**config.mk**
```make
export PLATFORM = ihp-sg13g2
export DESIGN_NAME = instruction_fetch_m
export DESIGN_NICKNAME = d
export VERILOG_FILES = /design/src/rtl/legv8_pkg.sv /design/src/rtl/next_pc_m.sv /design/src/rtl/instruction_fetch_m.sv
export SDC_FILE = /design/constraint.sdc
export NUM_CORES = 1
export LEC_CHECK = 0
export BUFFER_PORTS_ARGS = -buffer_cell sg13g2_buf_4
export CAP_MARGIN = 20
export CORE_ASPECT_RATIO = 1.1
export CORE_MARGIN = 35
export CORE_UTILIZATION = 51
export DETAILED_ROUTE_END_ITERATION = 8
export PLACE_DENSITY = 0.79
export SLEW_MARGIN = 0
export SYNTH_ARGS = -nofsm -noshare
export SYNTH_HDL_FRONTEND = slang
export SYNTH_HIERARCHICAL = 1
export SYNTH_SLANG_ARGS = --single-unit
```
**constraint.sdc**
```tcl
create_clock -name clk -period 3.3 [get_ports clk]
set_clock_uncertainty 0.15 [all_clocks]
set_input_delay 0.165 -clock clk [delete_from_list [all_inputs] [get_ports clk]]
set_output_delay 0.165 -clock clk [all_outputs]
set_load 0.05 [all_outputs]
```
**src/rtl/legv8_pkg.sv**
```systemverilog
// Shared definitions for the LEGv8 front end.
//   state_t      : fetch FSM encoding (FETCH, WAIT, HOLD)
//   INSTR_WIDTH  : instruction word width
//   BRANCH_SHIFT : word offset -> byte offset shift for branch immediates
package legv8_pkg;

   localparam int INSTR_WIDTH  = 32;
   localparam int BRANCH_SHIFT = 2;

   typedef enum logic [1:0] {
      FETCH = 2'd0,
      WAIT  = 2'd1,
      HOLD  = 2'd2
   } state_t;

endpackage

```
**src/rtl/next_pc_m.sv**
```systemverilog
// Next program counter computation (purely combinational).
//   inst_pc      : address of the instruction being retired
//   immediate    : signed word offset from the decoder
//   Uncondbranch : unconditional branch, always taken
//   Branch       : conditional branch, taken when zeroflag is set
//   zeroflag     : ALU zero result
//   next_pc      : branch target or fall-through (inst_pc + 4), wraps
module next_pc_m
   import legv8_pkg::*;
#(
   parameter int ADDR_WIDTH = 32
) (
   input  logic [ADDR_WIDTH-1:0] inst_pc,
   input  logic [31:0]           immediate,
   input  logic                  Uncondbranch,
   input  logic                  Branch,
   input  logic                  zeroflag,
   output logic [ADDR_WIDTH-1:0] next_pc
);

   logic                  taken;
   logic [ADDR_WIDTH-1:0] offset;

   always_comb begin
      taken  = Uncondbranch | (Branch & zeroflag);
      // Sign-extend past ADDR_WIDTH before shifting so the word offset
      // becomes a byte offset that wraps modulo 2^ADDR_WIDTH.
      offset = ADDR_WIDTH'({{ADDR_WIDTH{immediate[31]}}, immediate} << BRANCH_SHIFT);
      if (taken) begin
         next_pc = inst_pc + offset;
      end else begin
         next_pc = inst_pc + ADDR_WIDTH'(4);
      end
   end

endmodule

```
**src/rtl/instruction_fetch_m.sv**
```systemverilog
// Instruction fetch unit: holds the PC, reads one word at a time from a
// variable-latency instruction memory and presents it to the core with a
// valid/ready handshake, redirecting the PC on taken branches.
//   clk, reset           : clock, asynchronous active-high reset
//   imem_req/imem_addr   : level read request and byte address of the word
//   imem_ack/imem_rdata  : one-cycle read-data pulse and the word
//   instruction/inst_pc  : presented instruction and its address
//   inst_valid/inst_ready: handshake to the core
//   Uncondbranch, Branch, zeroflag, immediate : branch info, sampled on handshake
//   fetch_count          : number of instructions consumed
module instruction_fetch_m #(
   parameter int          ADDR_WIDTH  = 32,
   parameter logic [31:0] RESET_PC    = 32'h0,
   parameter int          INSTR_WIDTH = legv8_pkg::INSTR_WIDTH
) (
   input  logic                   clk,
   input  logic                   reset,
   output logic                   imem_req,
   output logic [ADDR_WIDTH-1:0]  imem_addr,
   input  logic                   imem_ack,
   input  logic [INSTR_WIDTH-1:0] imem_rdata,
   output logic [INSTR_WIDTH-1:0] instruction,
   output logic [ADDR_WIDTH-1:0]  inst_pc,
   output logic                   inst_valid,
   input  logic                   inst_ready,
   input  logic                   Uncondbranch,
   input  logic                   Branch,
   input  logic                   zeroflag,
   input  logic [31:0]            immediate,
   output logic [31:0]            fetch_count
);

   import legv8_pkg::*;

   state_t                 state_q, state_d;
   logic [ADDR_WIDTH-1:0]  pc_q, pc_d;
   logic                   imem_req_q, imem_req_d;
   logic [ADDR_WIDTH-1:0]  imem_addr_q, imem_addr_d;
   logic [INSTR_WIDTH-1:0] instruction_q, instruction_d;
   logic [ADDR_WIDTH-1:0]  inst_pc_q, inst_pc_d;
   logic                   inst_valid_q, inst_valid_d;
   logic [31:0]            fetch_count_q, fetch_count_d;
   logic [ADDR_WIDTH-1:0]  next_pc;

   next_pc_m #(
      .ADDR_WIDTH (ADDR_WIDTH)
   ) u_next_pc (
      .inst_pc      (inst_pc_q),
      .immediate    (immediate),
      .Uncondbranch (Uncondbranch),
      .Branch       (Branch),
      .zeroflag     (zeroflag),
      .next_pc      (next_pc)
   );

   always_comb begin
      // NOTE: every signal gets a hold-value default first so no path leaves
      // it unassigned, which would otherwise infer a latch.
      state_d       = state_q;
      pc_d          = pc_q;
      imem_req_d    = imem_req_q;
      imem_addr_d   = imem_addr_q;
      instruction_d = instruction_q;
      inst_pc_d     = inst_pc_q;
      inst_valid_d  = inst_valid_q;
      fetch_count_d = fetch_count_q;

      case (state_q)
         FETCH: begin
            imem_req_d  = 1'b1;
            imem_addr_d = pc_q;
            state_d     = WAIT;
         end
         WAIT: begin
            // Request and address are held until the memory answers.
            if (imem_ack) begin
               instruction_d = imem_rdata;
               inst_pc_d     = pc_q;
               inst_valid_d  = 1'b1;
               imem_req_d    = 1'b0;
               state_d       = HOLD;
            end
         end
         HOLD: begin
            // Branch inputs only matter on the handshake cycle itself.
            if (inst_valid_q && inst_ready) begin
               pc_d          = next_pc;
               inst_valid_d  = 1'b0;
               fetch_count_d = fetch_count_q + 32'd1;
               state_d       = FETCH;
            end
         end
         default: state_d = FETCH;
      endcase
   end

   always_ff @(posedge clk or posedge reset) begin
      if (reset) begin
         state_q       <= FETCH;
         pc_q          <= ADDR_WIDTH'(RESET_PC);
         imem_req_q    <= 1'b0;
         imem_addr_q   <= '0;
         instruction_q <= '0;
         inst_pc_q     <= '0;
         inst_valid_q  <= 1'b0;
         fetch_count_q <= '0;
      end else begin
         // NOTE: non-blocking assignments so every flop samples the values
         // from before this edge, independent of statement order.
         state_q       <= state_d;
         pc_q          <= pc_d;
         imem_req_q    <= imem_req_d;
         imem_addr_q   <= imem_addr_d;
         instruction_q <= instruction_d;
         inst_pc_q     <= inst_pc_d;
         inst_valid_q  <= inst_valid_d;
         fetch_count_q <= fetch_count_d;
      end
   end

   assign imem_req    = imem_req_q;
   assign imem_addr   = imem_addr_q;
   assign instruction = instruction_q;
   assign inst_pc     = inst_pc_q;
   assign inst_valid  = inst_valid_q;
   assign fetch_count = fetch_count_q;

endmodule
```
==> impl_metrics.py, run 1 <==
metrics = {
    "critical_path": {
        "crit_path_end_kind": "flop",
        "crit_buf_inv": 0,
        "cp_cell_sequence": "a22oi_1, a221oi_1, a221oi_1, nor3_2, a22oi_1, nor3_2, a21o_1, a221oi_1, a221oi_1, a21o_1, a22oi_1, xnor2_1, mux2_1",
        "crit_path_frequent_cell": "a221oi_1",
        "critical_path_class": "reg -> reg",
        "cpPeakStageDelay_ns": 0.36,
        "regToRegSetupSlack_ns": 0.72,
        "startpoint": "inst_pc[8]",
        "arrival_ns": 2.68,
        "crit_family": "compound AO/OA/AOI/OAI gates",
        "crit_fanout": 8,
        "timing.rr.end": "pc_q[16]",
        "cp-start-kind": "flop",
        "crit_slowest_cell": "a221oi_1",
        "rr_startpoint": "inst_pc[8]",
        "cp_data_required_time_ns": 3.40,
        "reg2reg_depth": 13,
    },
    "clock_network": {
        "path_clk_slew_ns": 0.03,
        "cts_max_level": 5,
        "ctsLongestPathBuffers": 3,
        "cts_tree": "done",
        "cts_sinks": 164,
        "cts_setup_buffers": 0,
        "clock_latency_ns": 0.37,
        "root_buffer": "buf_8",
        "cts_buffers": 49,
    },
    "die": {
        "start_util": 0.5262,
        "io_pins": 201,
        "dieArea_mm2": 0.06352,
        "num_rows": 49,
        "die_w_um": 243.5,
        "fp.coreArea_mm2": 0.03209,
        "nWellTaps": 0,
        "die_h_um": 260.9,
    },
    "synth": {
        "synth_top_area_share": 0.4757,
        "synth.area.top_cells": "dfrbpq_1, mux2_1, xnor2_1",
        "synth_compound_area_frac": 0.1023,
        "yosys_warnings": 4,
        "syn_area_mm2": 0.01689,
        "ys_seq_area_frac": 0.4757,
        "synth_cell_types": 32,
        "synth_xor_area_frac": 0.07908,
        "synth-simple-area-share": 0.1541,
        "synth_seq_cells": 164,
        "syn_area_per_cell_um2": 17.65,
        "muxShareOfSynthArea": 0.1397,
        "synth_comb_area_leader": "simple AND/OR/NAND/NOR gates",
        "synthCells": 957,
        "yosys.area.top_type": "dfrbpq_1",
        "synthesis.nets": 1028,
    },
    "sta": {
        "hold-worst-slack_ns": 0.02107,
        "worst_pin_slew_ns": 0.6219,
        "post-route-period-util": 0.7831,
        "drv_fanout": 1,
        "period_minus_slack_ns": 2.584,
        "finalMaxSlewViolations": 0,
        "rsz0062_at_grt": "false",
        "tns_ns": 0,
        "finalSetupViolCount": 0,
        "hold_viol": 0,
        "slew_headroom": 0.7520,
        "max_freq_mhz": 386.9,
    },
    "detailed_routing": {
        "via_count": 8060,
        "dr.pass1.iters": 5,
        "wire_per_inst_um": 32.75,
        "wl_mm": 41.33,
        "via_per_inst": 6.387,
        "drc": 0,
        "drtAntennaViolNets": 0,
        "drt_iter0_drc": 484,
    },
    "cells_and_area": {
        "syn_to_final_growth_pct": 29.98,
        "multiInputGateArea_mm2": 0.008025,
        "fin_nets": 1331,
        "fillCellCount": 1413,
        "antenna_cells": 0,
        "seq_area_mm2": 0.008034,
        "drive_gt1_frac": 0.2060,
    },
    "grt": {
        "grtUsagemetal2": 0.2023,
        "grt_pass1_wl_mm": 60.83,
        "first_global_vias": 8098,
        "grt_use_total": 0.08393,
        "grt_max_degree": 17,
        "grt_busiest_layer": "Metal2",
        "antenna_found_initial": 0,
        "grt_util_metal4": 0.003343,
        "grt-ovfl-total": 0,
        "use_metal3": 0.1361,
    },
    "run": {
        "drv_cap": 0,
    },
    "run_status": {
        "violations": "fanout limit",
        "status": "finished, violations left",
    },
    "pwr": {
        "p_leak_nw": 833.7,
        "ir_drop_mv": 5.978,
        "power.total_mw": 10.11,
        "power.density_mw_per_mm2": 460.3,
    },
    "hold_path": {
        "worstHoldEndpoint": "pc_q[11]",
        "hold_path.class": "in -> reg",
        "worstHoldStart": "immediate[9]",
        "min_path_cells": 4,
    },
    "place": {
        "place_hpwl_mm": 30.34,
        "numPortBuffers": 198,
        "gp_congestion": 0.5939,
    },
}
[power by group]
group	switching [mW]	internal, mW
logic	2.15	1.65
clock network	0.679	1.44
registers	0.431	3.75
[through the flow]
step	instance area, µm²	worst slack (ns)	instances	util
final	21950	0.7157	1262	0.6840
after global routing	21950	0.5478	1262	0.6840
after CTS	21950	0.7297	1262	0.6840
after detailed placement	19820	0.5539	1172	0.6176
after global placement	19820	0.6164	1172	0.6176
after floorplan	16890	0.9147	957	-
[cell usage in the layout (no fill, tap or decap), types with 28 or more instances in the layout]
cell type,n
nand3_1,42
nor2_1,53
nand2_1,48
dlygate4sd3_1,37
a22oi_1,28
xnor2_1,62
buf_1,98
a21oi_1,48
xor2_1,30
nor2b_1,28
and2_1,28
inv_1,32
buf_4,198
dfrbpq_1,164
buf_8,33
o21ai_1,73
mux2_1,130
[registers in the layout (all words and copies together), names as in the netlist]
register and cells:
fetch_count 32, imem_addr 32, inst_pc 32, instruction 32, pc_q 32, state_q 2
imem_req 1, inst_valid 1
[worst max-delay path by stage]
stage,end,slack [ns],cells after the start
after floorplan,pc_q[22],0.91,14
after global placement,pc_q[31],0.62,16
after detailed placement,pc_q[31],0.55,15
after CTS,pc_q[22],0.73,13
after global routing,pc_q[30],0.55,13
final,pc_q[16],0.72,13
[cells in the mapped netlist (all sizes together)]
cell	count
a21oi	49
xor2	30
and3	7
xnor2	62
a221oi	11
inv	29
nor2b	28
nand2b	7
or4	1
nor3	20
nand4	26
mux2	130
and4	5
dfrbpq	164
nor4	7
buf	83
and2	29
or2	12
nor2	53
a22oi	28
nand2	48
nand3b	1
a21o	12
nand3	42
o21ai	73
[worst reg2reg max path, stage delays in order, from the launching register on]
cell	delay (ns)
dfrbpq_1	0.25
a22oi_1	0.14
a221oi_1	0.11
a221oi_1	0.36
nor3_2	0.12
a22oi_1	0.17
nor3_2	0.09
a21o_1	0.13
a221oi_1	0.33
a221oi_1	0.15
a21o_1	0.14
a22oi_1	0.10
xnor2_1	0.12
mux2_1	0.10
[final cells by class]
type,count,area share
clock inverters,4,0.0009918
multi-input cells,681,0.3656
repair buffers,335,0.1917
inverters,29,0.007273
flip-flops and latches,164,0.3660
clock buffers,49,0.06852
[routing by layer]
metal   vias up  wire [µm]
Metal3      202      18820
Metal4        3       1257
Metal5        -         25
Metal1     4073          -
Metal2     3782      21230
[logic make-up (layout without fill, tap and decap cells)]
logic type,Yosys count,after routing
AOI/OAI and AO/OA,173,173
xor gates and xnor gates,92,92
muxes,130,130
DFF,164,164
and+or+nand+nor,286,286
buffers and inverters,112,417
[what timing repair did]
| item | 4_1_cts | 5_1_grt |
|---|---|---|
| setup endpoints to repair | 0 | 0 |
| resized for setup | 0 | 0 |
| endpoints found under the hold margin | 38 | 0 |
| hold buffers | 37 | 0 |
No activity file was read; power rests on OpenSTA's default activity.
==> run 2: changes to the inputs <==
--- a/config.mk
+++ b/config.mk
@@ -9,9 +9,9 @@
 export CAP_MARGIN = 20
 export CORE_ASPECT_RATIO = 1.1
 export CORE_MARGIN = 35
-export CORE_UTILIZATION = 51
+export CORE_UTILIZATION = 56
 export DETAILED_ROUTE_END_ITERATION = 8
-export PLACE_DENSITY = 0.79
+export PLACE_DENSITY = 0.82
 export SLEW_MARGIN = 0
 export SYNTH_ARGS = -nofsm -noshare
 export SYNTH_HDL_FRONTEND = slang
==> constraint.sdc (replaced) <==
create_clock -name clk -period 2.5 [get_ports clk]
set_clock_uncertainty 0.15 [all_clocks]
set_input_delay 0.125 -clock clk [delete_from_list [all_inputs] [get_ports clk]]
set_output_delay 0.125 -clock clk [all_outputs]
set_load 0.05 [all_outputs]
==> impl_metrics.py, run 2 (synthesis results as in run 1) <==
metrics = {
    "cells_and_area": {
        "drive_gt1_frac": 0.2143,
        "mostFrequentLayoutCell": "buf_4",
        "seq_area_mm2": 0.008038,
        "fin_nets": 1371,
        "fillCellCount": 1151,
        "utilization": 0.7627,
        "multiInputGateArea_mm2": 0.008049,
        "syn_to_final_growth_pct": 32.49,
        "final_cell_mix": "buf_4, dfrbpq_1, mux2_1",
    },
    "grt": {
        "grt_max_degree": 17,
        "first_global_vias": 8304,
        "antenna_found_initial": 1,
        "use_metal3": 0.1459,
        "grt-ovfl-total": 0,
        "grt_use_total": 0.09367,
        "grt_busiest_layer": "Metal2",
        "grtUsagemetal2": 0.2340,
        "grt_util_metal4": 0.003071,
        "grt_pass1_wl_mm": 63.55,
    },
    "die": {
        "dieArea_mm2": 0.05940,
        "fp.coreArea_mm2": 0.02934,
        "nWellTaps": 0,
        "io_pins": 201,
        "die_w_um": 235.6,
        "num_rows": 47,
        "start_util": 0.5757,
        "die_h_um": 252.1,
    },
    "detailed_routing": {
        "wire_per_inst_um": 33.25,
        "drtAntennaViolNets": 0,
        "drt_iter0_drc": 567,
        "dr.pass1.iters": 4,
        "drc": 0,
        "wl_mm": 43.33,
        "via_per_inst": 6.424,
        "via_count": 8371,
    },
    "place": {
        "dp_slack_ns": -0.01056,
        "place_hpwl_mm": 30.63,
        "numPortBuffers": 198,
        "gp_congestion": 0.5926,
    },
    "sta": {
        "finalMaxSlewViolations": 0,
        "max_freq_mhz": 407.2,
        "rsz0062_at_grt": "true",
        "worst_pin_slew_ns": 0.3630,
        "setup_slack_ns": 0.04408,
        "period_minus_slack_ns": 2.456,
        "drv_fanout": 1,
        "post-route-period-util": 0.9824,
        "tns_ns": 0,
        "hold-worst-slack_ns": 0.01019,
        "slew_headroom": 0.8552,
        "hold_viol": 0,
        "finalSetupViolCount": 0,
    },
    "critical_path": {
        "cp-start-kind": "flop",
        "crit_fanout": 5,
        "cp_data_required_time_ns": 2.60,
        "arrival_ns": 2.56,
        "critical_path_class": "reg -> reg",
        "crit_path_end_kind": "flop",
    },
    "clock_network": {
        "root_buffer": "buf_8",
        "cts_buffers": 49,
        "cts_sinks": 164,
        "cts_max_level": 5,
        "clock_latency_ns": 0.37,
        "ctsLongestPathBuffers": 3,
        "path_clk_slew_ns": 0.03,
        "cts_tree": "done",
    },
    "pwr": {
        "power.density_mw_per_mm2": 603.3,
        "p_leak_nw": 647.5,
        "ir_drop_mv": 10.48,
    },
    "run": {
        "drv_cap": 0,
    },
    "run_status": {
        "status": "finished, violations left",
        "violations": "fanout limit",
    },
    "hold_path": {
        "hold_path.class": "in -> reg",
    },
}
==> run 2: metrics by stage <==
step / power (mW) / cell area [µm²] / instances
floorplan: 8.827 / 16890 / 957
global route: 14.06 / 22380 / 1303
finish: 13.50 / 22380 / 1303
detailed placement: 10.51 / 20010 / 1195
global placement: 10.41 / 20010 / 1195
CTS: 13.41 / 22260 / 1294
==> run 2: final timing paths <==
kind	from	endpoint	slack, ns	depth (start not counted)
hold reg to reg	state_q[1]	state_q[0]	0.14	1
max in group asynchronous	reset	fetch_count[10]	1.21	6
setup reg to reg	inst_pc[8]	pc_q[22]	0.04	16
setup / recovery	inst_pc[8]	pc_q[22]	0.04	16
hold / removal	immediate[18]	pc_q[20]	0.01	5
min in group asynchronous	reset	imem_req	0.26	3
==> run 2: final cells by class <==
cell class                      instances  area share
Timing Repair Buffer                  375      0.2055
Clock buffer                           49     0.06722
Antenna cell                            1   0.0002433
Multi-Input combinational cell        681      0.3597
Clock inverter                          4   0.0009731
Sequential cell                       164      0.3592
Inverter                               29    0.007136
==> run 2: report_power, final <==
| group | internal, mW | switching [mW] |
|---|---|---|
| clock | 1.90 | 0.909 |
| combinational | 2.25 | 2.90 |
| sequential | 4.96 | 0.589 |
| total | 9.10 | 4.39 |
==> run 2: repair_timing <==
item,CTS,global route
pin swaps,2,19
hold endpoints to repair,47,0
gates resized for setup,1,7
gates cloned,0,0
hold buffers,43,0
endpoints found under the setup margin,1,10
setup buffers,3,8
==> run 2: critical path: stages (launching register included) <==
cell and delay (ns):
dfrbpq_2 0.21, buf_1 0.09, buf_1 0.09, a221oi_1 0.22, a21oi_1 0.13, a21o_1 0.17
a22oi_1 0.15, nor4_2 0.09, buf_2 0.09, o21ai_1 0.16, buf_1 0.11, a21oi_1 0.09
o21ai_1 0.13, and4_1 0.18, nor3_2 0.05, xnor2_1 0.10, mux2_1 0.11
==> run 2: per-layer routing <==
metal,vias up,wire (µm)
Metal3,296,19120
Metal1,4147,-
Metal2,3928,22540
Metal4,0,1666
Metal5,-,0
==> run 3: changes to the inputs <==
--- a/config.mk
+++ b/config.mk
@@ -7,11 +7,14 @@
 export LEC_CHECK = 0
 export BUFFER_PORTS_ARGS = -buffer_cell sg13g2_buf_4
 export CAP_MARGIN = 20
+export CELL_PAD_IN_SITES_DETAIL_PLACEMENT = 0
+export CELL_PAD_IN_SITES_GLOBAL_PLACEMENT = 1
 export CORE_ASPECT_RATIO = 1.1
 export CORE_MARGIN = 35
-export CORE_UTILIZATION = 56
+export CORE_UTILIZATION = 45
 export DETAILED_ROUTE_END_ITERATION = 8
-export PLACE_DENSITY = 0.82
+export HOLD_SLACK_MARGIN = 0.06
+export PLACE_DENSITY_LB_ADDON = 0.1
 export SLEW_MARGIN = 0
 export SYNTH_ARGS = -nofsm -noshare
 export SYNTH_HDL_FRONTEND = slang
==> impl_metrics.py, run 3 (synthesis results as in run 1) <==
metrics = {
    "sta": {
        "hold_viol": 0,
        "drv_fanout": 1,
        "finalMaxSlewViolations": 0,
        "slew_headroom": 0.8219,
        "finalSetupViolCount": 0,
        "period_minus_slack_ns": 2.406,
        "post-route-period-util": 0.9624,
        "worst_pin_slew_ns": 0.4465,
        "max_freq_mhz": 415.6,
    },
    "critical_path": {
        "cp_data_required_time_ns": 2.60,
        "timing.rr.end": "pc_q[8]",
        "crit_fanout": 4,
        "reg2reg_depth": 15,
        "rr_startpoint": "inst_pc[2]",
        "arrival_ns": 2.51,
        "critical_path_class": "in -> reg",
        "cp-start-kind": "input port",
        "crit_path_end_kind": "flop",
        "regToRegSetupSlack_ns": 0.10,
    },
    "die": {
        "dieArea_mm2": 0.06958,
        "num_rows": 53,
        "die_h_um": 273.2,
        "die_w_um": 254.7,
        "fp.coreArea_mm2": 0.03693,
        "start_util": 0.4574,
        "io_pins": 201,
        "nWellTaps": 0,
    },
    "place": {
        "gp_congestion": 0.5563,
        "dp_cells": 1206,
        "numPortBuffers": 198,
        "place_hpwl_mm": 31.61,
    },
    "clock_network": {
        "cts_max_level": 5,
        "clock_latency_ns": 0.38,
        "root_buffer": "buf_8",
        "cts_buffers": 49,
        "cts_tree": "done",
        "ctsLongestPathBuffers": 3,
        "path_clk_slew_ns": 0.03,
        "cts_sinks": 164,
    },
    "pwr": {
        "internal_power_mw": 9.135,
        "p_seq_frac": 0.411,
        "switchingPower_mw": 4.265,
        "power.total_mw": 13.40,
        "power.share.clock": 0.208,
        "power.share.combinational": 0.381,
        "power.density_mw_per_mm2": 592.8,
        "p_sw_frac": 0.3183,
        "p_leak_nw": 1081,
        "ir_drop_mv": 11.74,
    },
    "hold_path": {
        "worstHoldStart": "immediate[13]",
        "worstHoldEndpoint": "pc_q[16]",
        "min_path_cells": 5,
        "hold_path.class": "in -> reg",
    },
    "grt": {
        "first_global_vias": 8324,
        "grt_max_degree": 17,
        "grt_pass1_wl_mm": 61.47,
        "antenna_found_initial": 0,
        "grt-ovfl-total": 0,
        "grt_use_total": 0.07690,
    },
    "detailed_routing": {
        "via_per_inst": 6.052,
        "drc": 0,
        "via_count": 7983,
        "wire_per_inst_um": 30.96,
        "dr.pass1.iters": 4,
        "wl_mm": 40.83,
        "drtAntennaViolNets": 0,
        "drt_iter0_drc": 417,
    },
    "run": {
        "drv_cap": 0,
    },
    "cells_and_area": {
        "final_cell_mix": "buf_4, dfrbpq_1, mux2_1",
        "layoutNonFillerInstCount": 1319,
        "syn_to_final_growth_pct": 33.86,
        "drive_gt1_frac": 0.2108,
        "antenna_cells": 0,
        "fin_nets": 1388,
        "mostFrequentLayoutCell": "buf_4",
    },
    "run_status": {
        "violations": "fanout limit",
        "status": "finished, violations left",
    },
}
-- run 3: cell count changes in the layout (fill, tap and decap cells not counted), sizes merged --
cell	before	now
antennanp	1	0
buf	381	385
dlygate4sd3	43	56
-- run 3: critical path: stages --
cell and delay, ns:
dlygate4sd3_1 0.38, buf_4 0.09, nand3_1 0.06, nand2b_1 0.08, nand4_1 0.17, buf_1 0.16
o21ai_1 0.14, or2_1 0.11, a21oi_1 0.06, a21o_1 0.17, and2_1 0.13, o21ai_1 0.10
o21ai_1 0.06, a22oi_1 0.10, xnor2_1 0.08, dlygate4sd3_1 0.38, mux2_1 0.11
-- run 3: how the worst max path moves through the flow --
stage                            start        to  slack [ns]  cells after the start
after floorplan             inst_pc[8]  pc_q[22]        0.11                     14
after global routing      immediate[1]   pc_q[8]     -0.0004                     17
final                     immediate[1]   pc_q[8]        0.09                     17
after CTS                   inst_pc[6]  pc_q[22]        0.01                     14
after global placement        zeroflag  pc_q[31]       -0.01                     17
after detailed placement      zeroflag  pc_q[31]       -0.06                     17
-- run 3: power groups by stage --
stage	Combinational (mW)	Sequential [mW]	Clock [mW]
finish	5.11	5.51	2.78
CTS	5.13	5.52	2.82
detailed placement	5.03	5.54	0
global placement	5.02	5.52	0
global route	5.50	5.62	2.96
floorplan	2.29	6.54	0
-- run 3: final cells by class --
| type | count | area, µm² |
|---|---|---|
| Clock inverter | 4 | 21.77 |
| Multi-Input combinational cell | 681 | 8049 |
| Inverter | 29 | 159.7 |
| Sequential cell | 164 | 8036 |
| Clock buffer | 49 | 1504 |
| Fill cell | 1883 | 14320 |
| Timing Repair Buffer | 392 | 4837 |
-- run 3: metrics by stage --
stage            util  hold slack, ns  area [µm²]  setup WS (ns)     TNS, ns
6_report       0.6122         0.07356       22610        0.09395           0
5_1_grt        0.6122         0.07148       22610     -0.0003786  -0.0003786
4_1_cts        0.6084         0.06845       22470        0.01349           0
3_5_place_dp   0.5441          0.1256       20090       -0.05510    -0.05510
3_3_place_gp   0.5441          0.1228       20090       -0.01061    -0.01061
2_1_floorplan       -         0.05278       16890         0.1147           0
-- run 3: layer usage --
| layer | GRT usage | up-vias | wire [µm] |
|---|---|---|---|
| Metal4 | 0.001304 | 0 | 736 |
| Metal5 | 0 | - | 0 |
| Metal3 | 0.1225 | 94 | 18100 |
| Metal1 | - | 4196 | - |
| Metal2 | 0.1913 | 3693 | 21990 |
-- run 3: what timing repair did --
action | CTS | global route
gates resized for setup | 0 | 9
hold buffers | 52 | 4
endpoints found under the hold margin | 59 | 4
setup buffers | 0 | 4
setup endpoints to repair | 0 | 7
